## src/rtl/fifo_rd_packer.sv

```systemverilog
// Drains bytes from an async_fifo read port and packs PACK lanes per word onto a valid/ready stream.
// Lane 0 fills one cycle after its rd_en_o; output stalls hold the full accumulator; FIFO_RD_PACKER_TIMEOUT_EN enables idle auto-flush.
module fifo_rd_packer #(
    parameter int WIDTH   = 8,
    parameter int PACK    = 4,
    parameter int TMO_CYC = 16
) (
    input  logic                    rd_clk_i,
    input  logic                    rst_i,
    input  logic                    empty_i,
    output logic                    rd_en_o,
    input  logic [WIDTH-1:0]        rdata_i,
    output logic                    out_valid_o,
    input  logic                    out_ready_i,
    output logic [PACK*WIDTH-1:0]   out_data_o,
    output logic [PACK-1:0]         out_keep_o,
    input  logic                    flush_i,
    output logic                    flush_done_o,
    output logic [15:0]             word_cnt_o
);
    localparam int CW = $clog2(PACK + 1);
    localparam logic [CW-1:0] PACK_C = CW'(PACK);

    typedef enum logic [1:0] {FILL, HOLD, FLUSH, FLUSH_WAIT} state_t;

    state_t                         state, state_nx;
    logic [CW-1:0]                  cnt, cnt_n, cnt_sum;
    logic                           rd_pend;
    logic [PACK-1:0][WIDTH-1:0]     acc, acc_cap;
    logic [PACK-1:0]                part_keep, keep_n;
    logic                           load, slot_free, flush_req, tmo_hit;
    logic                           quiet, quiet_n, done;

    assign cnt_sum   = cnt + CW'(rd_pend);
    assign slot_free = !out_valid_o || out_ready_i;
    assign flush_req = flush_i || tmo_hit;

    // Gated by rst_i so no read is requested while the FIFO is held in reset.
    assign rd_en_o      = !rst_i && !empty_i && (state == FILL) && (cnt_sum < PACK_C);
    assign flush_done_o = done;

`ifdef FIFO_RD_PACKER_TIMEOUT_EN
    localparam int TW = $clog2(TMO_CYC + 1);
    logic [TW-1:0] idle_cnt;
    logic          idle;

    assign idle    = (state == FILL) && (cnt != '0) && !rd_en_o;
    assign tmo_hit = idle && (idle_cnt == TW'(TMO_CYC - 1));

    always_ff @(posedge rd_clk_i or posedge rst_i) begin
        if (rst_i) begin
            idle_cnt <= '0;
        end else if (!idle) begin
            idle_cnt <= '0;
        end else if (!tmo_hit) begin
            idle_cnt <= idle_cnt + TW'(1);
        end
    end
`else
    assign tmo_hit = 1'b0;
`endif

    always_comb begin
        acc_cap   = acc;
        part_keep = '0;
        for (int i = 0; i < PACK; i++) begin
            if (rd_pend && (cnt == CW'(i))) begin
                acc_cap[i] = rdata_i;
            end
            part_keep[i] = (CW'(i) < cnt);
        end
    end

    always_comb begin
        state_nx = state;
        cnt_n    = cnt_sum;
        load     = 1'b0;
        keep_n   = '1;
        quiet_n  = quiet;
        done     = 1'b0;
        case (state)
            FILL, HOLD: begin
                if (cnt_sum == PACK_C) begin
                    if (slot_free) begin
                        load     = 1'b1;
                        cnt_n    = '0;
                        state_nx = FILL;
                    end else begin
                        state_nx = HOLD;
                    end
                end
                // A timeout-triggered flush completes silently.
                if (flush_req) begin
                    state_nx = FLUSH;
                    quiet_n  = !flush_i;
                end
            end
            FLUSH: begin
                if (!rd_pend) begin
                    if (cnt == '0) begin
                        done     = !quiet;
                        state_nx = FILL;
                    end else if (slot_free) begin
                        load     = 1'b1;
                        keep_n   = part_keep;
                        cnt_n    = '0;
                        state_nx = FLUSH_WAIT;
                    end
                end
            end
            FLUSH_WAIT: begin
                if (out_valid_o && out_ready_i) begin
                    done     = !quiet;
                    state_nx = FILL;
                end
            end
            default: state_nx = FILL;
        endcase
    end

    always_ff @(posedge rd_clk_i or posedge rst_i) begin
        if (rst_i) begin
            state       <= FILL;
            cnt         <= '0;
            rd_pend     <= 1'b0;
            acc         <= '0;
            quiet       <= 1'b0;
            out_valid_o <= 1'b0;
            out_data_o  <= '0;
            out_keep_o  <= '0;
            word_cnt_o  <= '0;
        end else begin
            state   <= state_nx;
            cnt     <= cnt_n;
            rd_pend <= rd_en_o;
            quiet   <= quiet_n;
            acc     <= load ? '0 : acc_cap;
            if (load) begin
                out_valid_o <= 1'b1;
                out_data_o  <= acc_cap;
                out_keep_o  <= keep_n;
            end else if (out_ready_i) begin
                out_valid_o <= 1'b0;
            end
            word_cnt_o <= word_cnt_o + 16'(out_valid_o && out_ready_i);
        end
    end
endmodule

```

## config.mk

```make
export PLATFORM = ihp-sg13g2
export DESIGN_NAME = fifo_rd_packer
export DESIGN_NICKNAME = d
export VERILOG_FILES = /design/src/rtl/fifo_rd_packer.sv
export SDC_FILE = /design/constraint.sdc
export NUM_CORES = 1
export LEC_CHECK = 0
export BUFFER_PORTS_ARGS = -buffer_cell sg13g2_buf_2
export CORE_MARGIN = 24
export CORE_UTILIZATION = 29
export CTS_CLUSTER_DIAMETER = 60
export DETAILED_ROUTE_END_ITERATION = 16
export PLACE_DENSITY_LB_ADDON = 0.2
export SYNTH_ARGS = -nofsm -noshare
export SYNTH_HDL_FRONTEND = slang
export SYNTH_SLANG_ARGS = --single-unit
```

## constraint.sdc

```tcl
create_clock -name rd_clk_i -period 3.8 [get_ports rd_clk_i]
set_clock_uncertainty 0.2 [all_clocks]
set_input_delay 1.14 -clock rd_clk_i [delete_from_list [all_inputs] [get_ports rd_clk_i]]
set_output_delay 1.14 -clock rd_clk_i [all_outputs]
set_load 0.02 [all_outputs]
```

==> flow_summary_export.csv, run 1 <==
group,metric,value,unit
run_status,status,"complete, but fails checks",
run_status,violations,"max-fanout violations",
sta,relSlewSlack,78.11,%
global_route,grt_use_total,4.240,%
route,drt-initial-drc-count,47,
setup_path,worst-setup-path-type,"primary input to output port",
route,metal4_length,81,microns
synth,netlist-cell-type-count,35,
cells_and_area,synthToLayoutAreaGrowth,17.10,%
power,p_int,2.625,mW
power,p_leak,1055,nW
global_route,grtUsagemetal4,0,%
cells_and_area,post-route-util,34.96,%
sta,setup_tns,0,ns
cells_and_area,final_common_cell,"dfrbpq_1",
clocking,cts-resized-gates,0,
synth,synth.area.top_cells,"dfrbpq_1 (61%), mux2_1 (15%), and2_1 (4.6%)",
global_route,grt_max_degree,17,
synth,syn_area,0.007352,sq mm
clocking,cts_tree,"built",
worst_hold_path,hold_path.class,"flip-flop to flip-flop",
clocking,path_clk_slew,0.03,ns
sta,period_minus_slack,3.043,ns
global_route,overflow,0,
clocking,cts_root_buffer,"buf_8",
placed_design,hpwl,9.983,mm
cells_and_area,nets,418,
sta,drv_fanout,1,
placed_design,gp_congestion,0.4712,
setup_path,critPathCaptureType,"output port",
global_route,grt_pass1_vias,2712,
setup_path,cp.arrival,1.70,ns
route,dr.pass1.iters,4,
placed_design,placed_area,0.007838,sq mm
power,ir_drop,0.003300,V
route,num_vias,2416,
setup_path,r2r_cells,6,
sta,fin_crit_sh,80.09,%
setup_path,cp_max_fo,2,
power,switchingPower,0.7052,mW
route,wl_per_cell,32.28,microns
synth,yosysTopAreaCell,"dfrbpq_1",
floorplanning,coreArea,0.02462,sq mm
route,ant_nets,0,
sta,setup_violations,0,
placed_design,portBuffers,67,
global_route,grt_use_metal3,7.174,%
power,swShare,21.17,%
sta,rsz0062_at_grt,"false",
setup_path,cp_cell_sequence,"buf_2 > or4_2 > nor3_1 > buf_2",
route,drc,0,
synth,synth-seq-cells,92,
synth,ys_seq_area_share,61.30,%
sta,clock.fmax,328.6,MHz
cells_and_area,post-route-cell-area,0.008609,sq mm
sta,worst_pin_slew,0.5490,ns
clocking,cts-hold-fix-buffers,0,
cells_and_area,mostFrequentLayoutCells,"dfrbpq_1 (92), buf_2 (69), mux2_1 (62)",
synth,avgSynthCellArea,24.10,sq um
synth,ys_warn_count,1,
route,via_per_inst,5.936,
global_route,top_usage_layer,"Metal2",
floorplanning,start_util,29.86,%
global_route,antenna_found_initial,0,
route,wl_metal3,6.390,mm
setup_path,cp_slowest_stage_delay,0.22,ns
power,powerDensity,386.9,mW/mm^2
clocking,postCtsSetupRepairBufs,0,
clocking,clk_latency,0.29,ns
setup_path,cp.required,2.46,ns
floorplanning,nWellTaps,0,
synth,synth_fp_nets,318,
floorplanning,die_area,0.04294,sq mm
setup_path,cp-start-kind,"primary input",
route,postRouteWirelength,13.14,mm
synth,synth_top_cell_area_share,61.30,%
job,max_cap_viol_count,0,
sta,hold_viol,0,
power,pwr-share-seq,52.3,%
clocking,h-tree-depth,4,
cells_and_area,antennaDiodeCount,0,
cells_and_area,drive_above_1_share,23.34,%
global_route,grt_util_metal2,10.08,%
synth,syn_inst,305,
global_route,grt_pass1_wl,19.81,mm
clocking,cts_made_buffers,17,
sta,maxSlewViolCount,0,
power,clockPowerShare,28.1,%
setup_path,slowest_stage,"or4_2",
floorplanning,fp.dieH,207.2,microns
power,power_frac_comb,19.6,%
worst_hold_path,hold_depth,2,
clocking,clockBufferDepth,2,
floorplanning,core.rowCount,41,
clocking,cts.sinks,92,
floorplanning,pin_count,68,
floorplanning,fp.dieW,207.2,microns
setup_path,critPathMostFrequentCell,"buf_2",
route,drt-metal2-wl,6.666,mm
power,total_power,3.331,mW
cells_and_area,fillers,1565,
power groups by stage:
| stage | logic [mW] | registers, mW | clock network, mW |
|---|---|---|---|
| floorplan | 0.452 | 1.82 | 0 |
| global placement | 0.668 | 1.75 | 0 |
| detailed placement | 0.669 | 1.76 | 0 |
| CTS | 0.673 | 1.75 | 0.956 |
| global route | 0.719 | 1.76 | 0.992 |
| finish | 0.652 | 1.74 | 0.936 |
worst paths after layout:
path | startpoint | endpoint | slack [ns]
hold reg to reg | quiet | quiet | 0.07
setup / recovery | rst_i | rd_en_o | 0.76
hold / removal | quiet | quiet | 0.07
max in group asynchronous | rst_i | word_cnt_o[15] | 1.76
setup reg to reg | rd_pend | out_data_o[14] | 1.99
min in group asynchronous | rst_i | acc[26] | 1.01
cell usage after synthesis:
library cell / count
dfrbpq_1: 92
mux2_1: 62
and2_1: 37
nand2_1: 13
xnor2_1: 13
inv_1: 10
nor2_1: 7
nand3_1: 6
nor3_1: 6
xor2_1: 6
a21oi_1: 5
buf_4: 5
a22oi_1: 4
buf_16: 4
o21ai_1: 4
buf_2: 3
mux2_2: 3
nand2b_1: 3
nand4_1: 3
and4_1: 2
buf_8: 2
nor4_1: 2
a21o_1: 1
and3_1: 1
buf_1: 1
inv_8: 1
nand3b_1: 1
nor2b_1: 1
nor2b_2: 1
nor3_2: 1
nor4_2: 1
or2_1: 1
or3_1: 1
or3_2: 1
or4_2: 1
logic make-up (layout without fill, tap and decap cells):
group / after synthesis / after routing / share of synthesized area, %
xor+xnor: 19 / 19 / 3.751
mux: 65 / 65 / 16.12
compound gates: 14 / 14 / 1.874
simple gates: 89 / 89 / 11.40
flops: 92 / 92 / 61.30
buf+inv: 26 / 128 / 5.553
area by class of cell:
cell class                 count  area (sq um)  area share (%)
sequential                    92          4507           52.35
multi-input combinational    187          2437           28.30
inverter                      11         72.58          0.8430
timing repair buffer          96         821.9           9.547
clock buffer                  17         749.3           8.704
clock inverter                 4         21.77          0.2529
through the flow:
step	setup slack, ns	hold WS (ns)	std cells
6_report	0.7565	0.07273	407
5_1_grt	0.6863	0.08743	407
4_1_cts	0.7367	0.07235	407
3_5_place_dp	0.7388	0.06350	386
3_3_place_gp	0.7899	0.05820	386
2_1_floorplan	0.6639	0.04633	305
per-layer routing:
metal	part of all wire [%]	vias to the layer above
Metal1	-	1303
Metal4	0.62	0
Metal2	51	1097
Metal3	49	16
Metal5	0	-
registers in the layout, indices dropped and copies added (netlist names):
name,count
quiet,1
state,2
cnt,3
out_data_o,32
out_valid_o,1
out_keep_o,4
word_cnt_o,16
acc,32
rd_pend,1
worst max-delay path: cells and delay by family:
kind / cells / cell delay (ns)
buffers and inverters: 2 / 0.20
and+or+nand+nor: 2 / 0.37
Power figures use the tool's default switching activity.
==> run 2: changes to the inputs <==
==> constraint.sdc (replaced) <==
create_clock -name rd_clk_i -period 2.9 [get_ports rd_clk_i]
set_clock_uncertainty 0.2 [all_clocks]
set_input_delay 0.87 -clock rd_clk_i [delete_from_list [all_inputs] [get_ports rd_clk_i]]
set_output_delay 0.87 -clock rd_clk_i [all_outputs]
set_load 0.02 [all_outputs]
==> run 2 against run 1 <==
Against the previous run: the run still ends with max-fanout violations unresolved; register-to-register slack worse by 0.91 ns; via count decreased by 0.50%; core utilization up 0.10 points; die area stayed put; combinational power is 31% higher; sequential power increased by 31%; routed wire length fell by 0.49%; worst setup slack worse by 0.39 ns; global-route usage up 0.073 points; non-clock buffer count increased by 4; clock power is 30% higher; highest routed layer unchanged.
==> flow_summary_export.csv, run 2 (synthesized netlist as in run 1, its figures left out) <==
group,metric,value,unit
route,via_per_inst,5.849,
clocking,h-tree-depth,4,
route,drt-metal2-wl,6.772,mm
sta,setup_violations,0,
setup_path,critPathCaptureType,"output port",
sta,rsz0062_at_grt,"false",
setup_path,crit_buf_inv,2,
cells_and_area,fillers,1557,
sta,worst_pin_slew,0.5283,ns
sta,fin_crit_sh,87.20,%
cells_and_area,antennaDiodeCount,0,
setup_path,cp_cell_sequence,"buf_2 > or4_2 > nor3_1 > buf_2",
setup_path,cp_slowest_stage_delay,0.22,ns
route,top_layer,"Metal4",
clocking,clockBufferDepth,2,
power,p_int,3.441,mW
placed_design,hpwl,10.05,mm
route,drc,0,
floorplanning,die_area,0.04294,sq mm
placed_design,gp_congestion,0.4708,
worst_hold_path,hold_path.class,"flip-flop to flip-flop",
route,num_vias,2404,
cells_and_area,drive_above_1_share,22.63,%
cells_and_area,synthToLayoutAreaGrowth,17.45,%
clocking,postCtsSetupRepairBufs,0,
placed_design,portBuffers,67,
power,powerDensity,504.5,mW/mm^2
power,clockPowerShare,27.9,%
floorplanning,coreArea,0.02462,sq mm
global_route,grt_pass1_vias,2772,
clocking,cts.sinks,92,
route,postRouteWirelength,13.07,mm
route,ant_nets,0,
sta,period_minus_slack,2.529,ns
global_route,overflow,0,
global_route,antenna_found_initial,0,
cells_and_area,reg_top3,"acc x32, out_data_o x32, word_cnt_o x16",
setup_path,cp-start-kind,"primary input",
setup_path,worst-setup-path-type,"primary input to output port",
run_status,violations,"max-fanout violations",
clocking,cts_root_buffer,"buf_8",
route,wl_metal3,6.265,mm
floorplanning,start_util,29.86,%
cells_and_area,final_common_cell,"dfrbpq_1",
clocking,cts_made_buffers,17,
route,wl_per_cell,31.81,microns
setup_path,slowest_stage,"or4_2",
global_route,grt_max_degree,17,
sta,hold_viol,0,
sta,clock.fmax,395.4,MHz
clocking,cts_tree,"built",
sta,drv_fanout,1,
floorplanning,core.rowCount,41,
power,p_leak,1055,nW
placed_design,dp_slack,0.3438,ns
route,drt-initial-drc-count,87,
floorplanning,fp.dieW,207.2,microns
clocking,cts-resized-gates,0,
sta,setup_tns,0,ns
sta,relSlewSlack,78.93,%
sta,maxSlewViolCount,0,
setup_path,cp_max_fo,2,
route,metal4_length,36,microns
floorplanning,pin_count,68,
job,max_cap_viol_count,0,
cells_and_area,nets,422,
clocking,cts-hold-fix-buffers,0,
setup_path,critPathMostFrequentCell,"buf_2",
setup_path,cp.arrival,1.46,ns
floorplanning,fp.dieH,207.2,microns
cells_and_area,mostFrequentLayoutCells,"dfrbpq_1 (92), buf_2 (67), mux2_1 (62)",
sta,final.setup.worst_slack,0.3711,ns
power,swShare,20.98,%
power,total_power,4.356,mW
clocking,path_clk_slew,0.03,ns
global_route,grt_pass1_wl,20.03,mm
setup_path,crit_family,"simple AND/OR/NAND/NOR gates",
global_route,grt_use_total,4.313,%
floorplanning,nWellTaps,0,
power,pwr-share-seq,52.4,%
setup_path,cp.required,1.83,ns
sta,hold_ws,0.07234,ns
route,dr.pass1.iters,4,
placed_design,placedCellCount,390,
run_status,status,"complete, but fails checks",
power,power_frac_comb,19.6,%
cells_and_area,fin_cells,411,
clocking,clk_latency,0.30,ns
power,switchingPower,0.9137,mW
power,ir_drop,0.003808,V
run 2: cell count changes in the layout (fill, tap and decap cells not counted):
| cell | previous run | this run |
|---|---|---|
| buf_2 | 69 | 67 |
| buf_1 | 27 | 33 |
run 2: power by group through the flow:
stage	Combinational (mW)	Clock, mW	Sequential, mW
floorplan	0.592	0	2.39
global placement	0.880	0	2.30
detailed placement	0.883	0	2.31
CTS	0.888	1.24	2.29
global route	0.954	1.29	2.31
finish	0.855	1.22	2.28
run 2: worst reg2reg max path, stage delays in order, from the launching register on:
cell and delay [ns]:
dfrbpq_1 0.17, buf_1 0.14, nor4_2 0.30, nand2_1 0.16, nand3_1 0.06, buf_1 0.17
buf_1 0.27, mux2_1 0.22
run 2: layer usage:
metal	GRT usage (%)	vias to the layer above
Metal1	-	1323
Metal2	10.14	1070
Metal5	0	-
Metal4	0	0
Metal3	7.392	11
run 2: area by class of cell:
cell class / count / area [sq um] / area share, %
clock inverter: 4 / 21.77 / 0.2522
timing repair buffer: 100 / 847.3 / 9.813
clock buffer: 17 / 749.3 / 8.678
multi-input combinational: 187 / 2437 / 28.22
inverter: 11 / 72.58 / 0.8405
sequential: 92 / 4507 / 52.20
run 2: final timing paths:
| check | from | end | slack, ns | depth (start not counted) |
|---|---|---|---|---|
| max reg2reg | rd_pend | out_data_o[15] | 1.08 | 7 |
| min | quiet | quiet | 0.07 | 2 |
| max | rst_i | rd_en_o | 0.37 | 4 |
| max in group asynchronous | rst_i | word_cnt_o[14] | 1.27 | 4 |
| min reg2reg | quiet | quiet | 0.07 | 2 |
| min in group asynchronous | rst_i | word_cnt_o[0] | 0.71 | 2 |
run 2: stage by stage:
stage / util (%) / cell area (sq um)
2_1_floorplan: - / 7352
3_3_place_gp: 31.94 / 7864
3_5_place_dp: 31.94 / 7864
4_1_cts: 35.07 / 8635
5_1_grt: 35.07 / 8635
6_report: 35.07 / 8635
==> run 3: changes to the inputs <==
--- a/config.mk
+++ b/config.mk
@@ -8,6 +8,7 @@
 export BUFFER_PORTS_ARGS = -buffer_cell sg13g2_buf_2
 export CORE_MARGIN = 24
 export CORE_UTILIZATION = 29
+export CTS_BUF_LIST = sg13g2_buf_8
 export CTS_CLUSTER_DIAMETER = 60
 export DETAILED_ROUTE_END_ITERATION = 16
 export PLACE_DENSITY_LB_ADDON = 0.2
==> constraint.sdc (replaced) <==
create_clock -name rd_clk_i -period 2.88 [get_ports rd_clk_i]
set_clock_uncertainty 0.2 [all_clocks]
set_input_delay 0.864 -clock rd_clk_i [delete_from_list [all_inputs] [get_ports rd_clk_i]]
set_output_delay 0.864 -clock rd_clk_i [all_outputs]
set_load 0.02 [all_outputs]
==> run 3 against run 2 <==
Against the previous run: the flow still finishes with violations (max-fanout violations); sequential cell count unchanged; worst hold slack improved by 0.0037 ns; global-route usage decreased by 0.12 points; sequential share of layout area increased by 2.2 points; combinational power increased by 0.8%; cell count unchanged; register-to-register slack got worse by 0.02 ns; worst setup slack got worse by 0.016 ns; core utilization decreased by 1.4 points; sequential power about the same; non-clock buffer count unchanged; total power decreased by 10%.
==> flow_summary_export.csv, run 3 (synthesized netlist as in run 1, its figures left out) <==
group,metric,value,unit
global_route,grtUsagemetal4,0,%
setup_path,cp.arrival,1.46,ns
setup_path,cp-start-kind,"primary input",
cells_and_area,post-route-util,33.65,%
power,p_leak,1064,nW
setup_path,crit_family,"simple AND/OR/NAND/NOR gates",
cells_and_area,synthToLayoutAreaGrowth,12.71,%
setup_path,timing.rr.end,"out_data_o[28]",
global_route,grt_max_degree,17,
setup_path,cp.depth,4,
global_route,antenna_found_initial,0,
floorplanning,nWellTaps,0,
setup_path,cp_max_fo,2,
setup_path,slowest_stage,"or4_2",
setup_path,r2r_slack,1.06,ns
route,num_vias,2454,
sta,setup_violations,0,
global_route,grt_use_metal3,7.053,%
global_route,grt_pass1_wl,19.74,mm
setup_path,crit_end,"rd_en_o",
sta,setup_tns,0,ns
run_status,status,"complete, but fails checks",
route,ant_nets,0,
placed_design,gp_congestion,0.4717,
setup_path,r2r_cells,7,
clocking,cts-hold-fix-buffers,0,
clocking,cts_made_buffers,17,
setup_path,crit_buf_inv,2,
route,metal4_length,182,microns
clocking,clockBufferDepth,2,
cells_and_area,reg_top3,"acc x32, out_data_o x32, word_cnt_o x16",
cells_and_area,fin_cells,411,
global_route,top_usage_layer,"Metal2",
sta,hold_ws,0.07605,ns
global_route,grt_util_metal2,10.04,%
worst_hold_path,hold_path.class,"flip-flop to flip-flop",
clocking,cts.sinks,92,
cells_and_area,final_common_cell,"dfrbpq_1",
floorplanning,die_area,0.04294,sq mm
clocking,cts_root_buffer,"buf_8",
route,wl_per_cell,31.61,microns
floorplanning,pin_count,68,
floorplanning,core.rowCount,41,
setup_path,worst-setup-path-type,"primary input to output port",
sta,clock.fmax,396.0,MHz
clocking,cts-resized-gates,0,
clocking,postCtsSetupRepairBufs,0,
power,ir_drop,0.007790,V
job,max_cap_viol_count,0,
sta,maxSlewViolCount,0,
route,via_per_inst,5.971,
floorplanning,fp.dieH,207.2,microns
floorplanning,fp.dieW,207.2,microns
floorplanning,start_util,29.86,%
setup_path,critPathCaptureType,"output port",
placed_design,hpwl,10.01,mm
placed_design,placedCellCount,390,
sta,period_minus_slack,2.525,ns
global_route,grt_pass1_vias,2770,
route,drt-initial-drc-count,53,
power,powerDensity,471.8,mW/mm^2
placed_design,dp_slack,0.3214,ns
route,drc,0,
run_status,violations,"max-fanout violations",
route,dr.pass1.iters,4,
cells_and_area,antennaDiodeCount,0,
setup_path,cp_cell_sequence,"buf_2 > or4_2 > nor3_1 > buf_2",
sta,rsz0062_at_grt,"false",
sta,worst_pin_slew,0.5427,ns
setup_path,critPathMostFrequentCell,"buf_2",
sta,hold_viol,0,
sta,final.setup.worst_slack,0.3548,ns
clocking,cts_tree,"built",
cells_and_area,drive_above_1_share,22.63,%
route,drt-metal2-wl,6.703,mm
setup_path,startpoint,"rst_i",
setup_path,worstReg2RegStart,"rd_pend",
route,postRouteWirelength,12.99,mm
sta,drv_fanout,1,
route,wl_metal3,6.104,mm
sta,fin_crit_sh,87.68,%
clocking,clk_latency,0.23,ns
placed_design,portBuffers,67,
setup_path,cp.required,1.82,ns
clocking,path_clk_slew,0.03,ns
sta,relSlewSlack,78.36,%
setup_path,cp_slowest_stage_delay,0.23,ns
cells_and_area,mostFrequentLayoutCells,"dfrbpq_1 (92), buf_2 (67), mux2_1 (62)",
floorplanning,coreArea,0.02462,sq mm
global_route,grt_use_total,4.197,%
clocking,h-tree-depth,4,
cells_and_area,nets,422,
global_route,overflow,0,
-- run 3: changes by cell type in the layout (fill, tap and decap cells not counted) --
| cell | previous run | this run |
|---|---|---|
| buf_16 | 16 | 0 |
| buf_8 | 1 | 17 |
-- run 3: worst register-to-register path: stages, from the launching register on --
cell      delay [ns]
dfrbpq_1        0.17
buf_1           0.14
nor4_2          0.30
nand2_1         0.16
nand3_1         0.06
buf_1           0.18
buf_1           0.27
mux2_1          0.22
-- run 3: worst min-delay path by stage --
stage                              from  depth (start not counted)  slack, ns            end
after floorplan                   quiet                          2       0.05          quiet
after global placement            quiet                          2       0.06          quiet
after detailed placement          quiet                          2       0.06          quiet
after CTS                         quiet                          2       0.07          quiet
after global routing      out_keep_o[0]                          1       0.09  out_keep_o[0]
final                             quiet                          2       0.08          quiet
-- run 3: where the power goes --
part	total, mW	switching, mW	internal [mW]
combinational	0.862	0.428	0.434
clock	0.748	0.313	0.434
sequential	2.30	0.105	2.19
total	3.91	0.846	3.06
-- run 3: per-stage QoR --
stage / cell area [sq um] / total power [mW]
detailed placement: 7864 / 3.211
floorplan: 7352 / 2.998
CTS: 8286 / 3.972
global route: 8286 / 4.093
global placement: 7864 / 3.205
finish: 8286 / 3.910
-- run 3: per-layer routing --
metal / part of all wire, % / vias to the layer above
Metal1: - / 1328
Metal2: 52 / 1092
Metal3: 47 / 34
Metal4: 1.4 / 0
Metal5: 0 / -
-- run 3: final cells by class --
class                      instances  area (sq um)
fill                            1584         16340
multi-input combinational        187          2437
sequential                        92          4507
clock buffer                      17         401.0
clock inverter                     4         21.77
inverter                          11         72.58
timing repair buffer             100         847.3
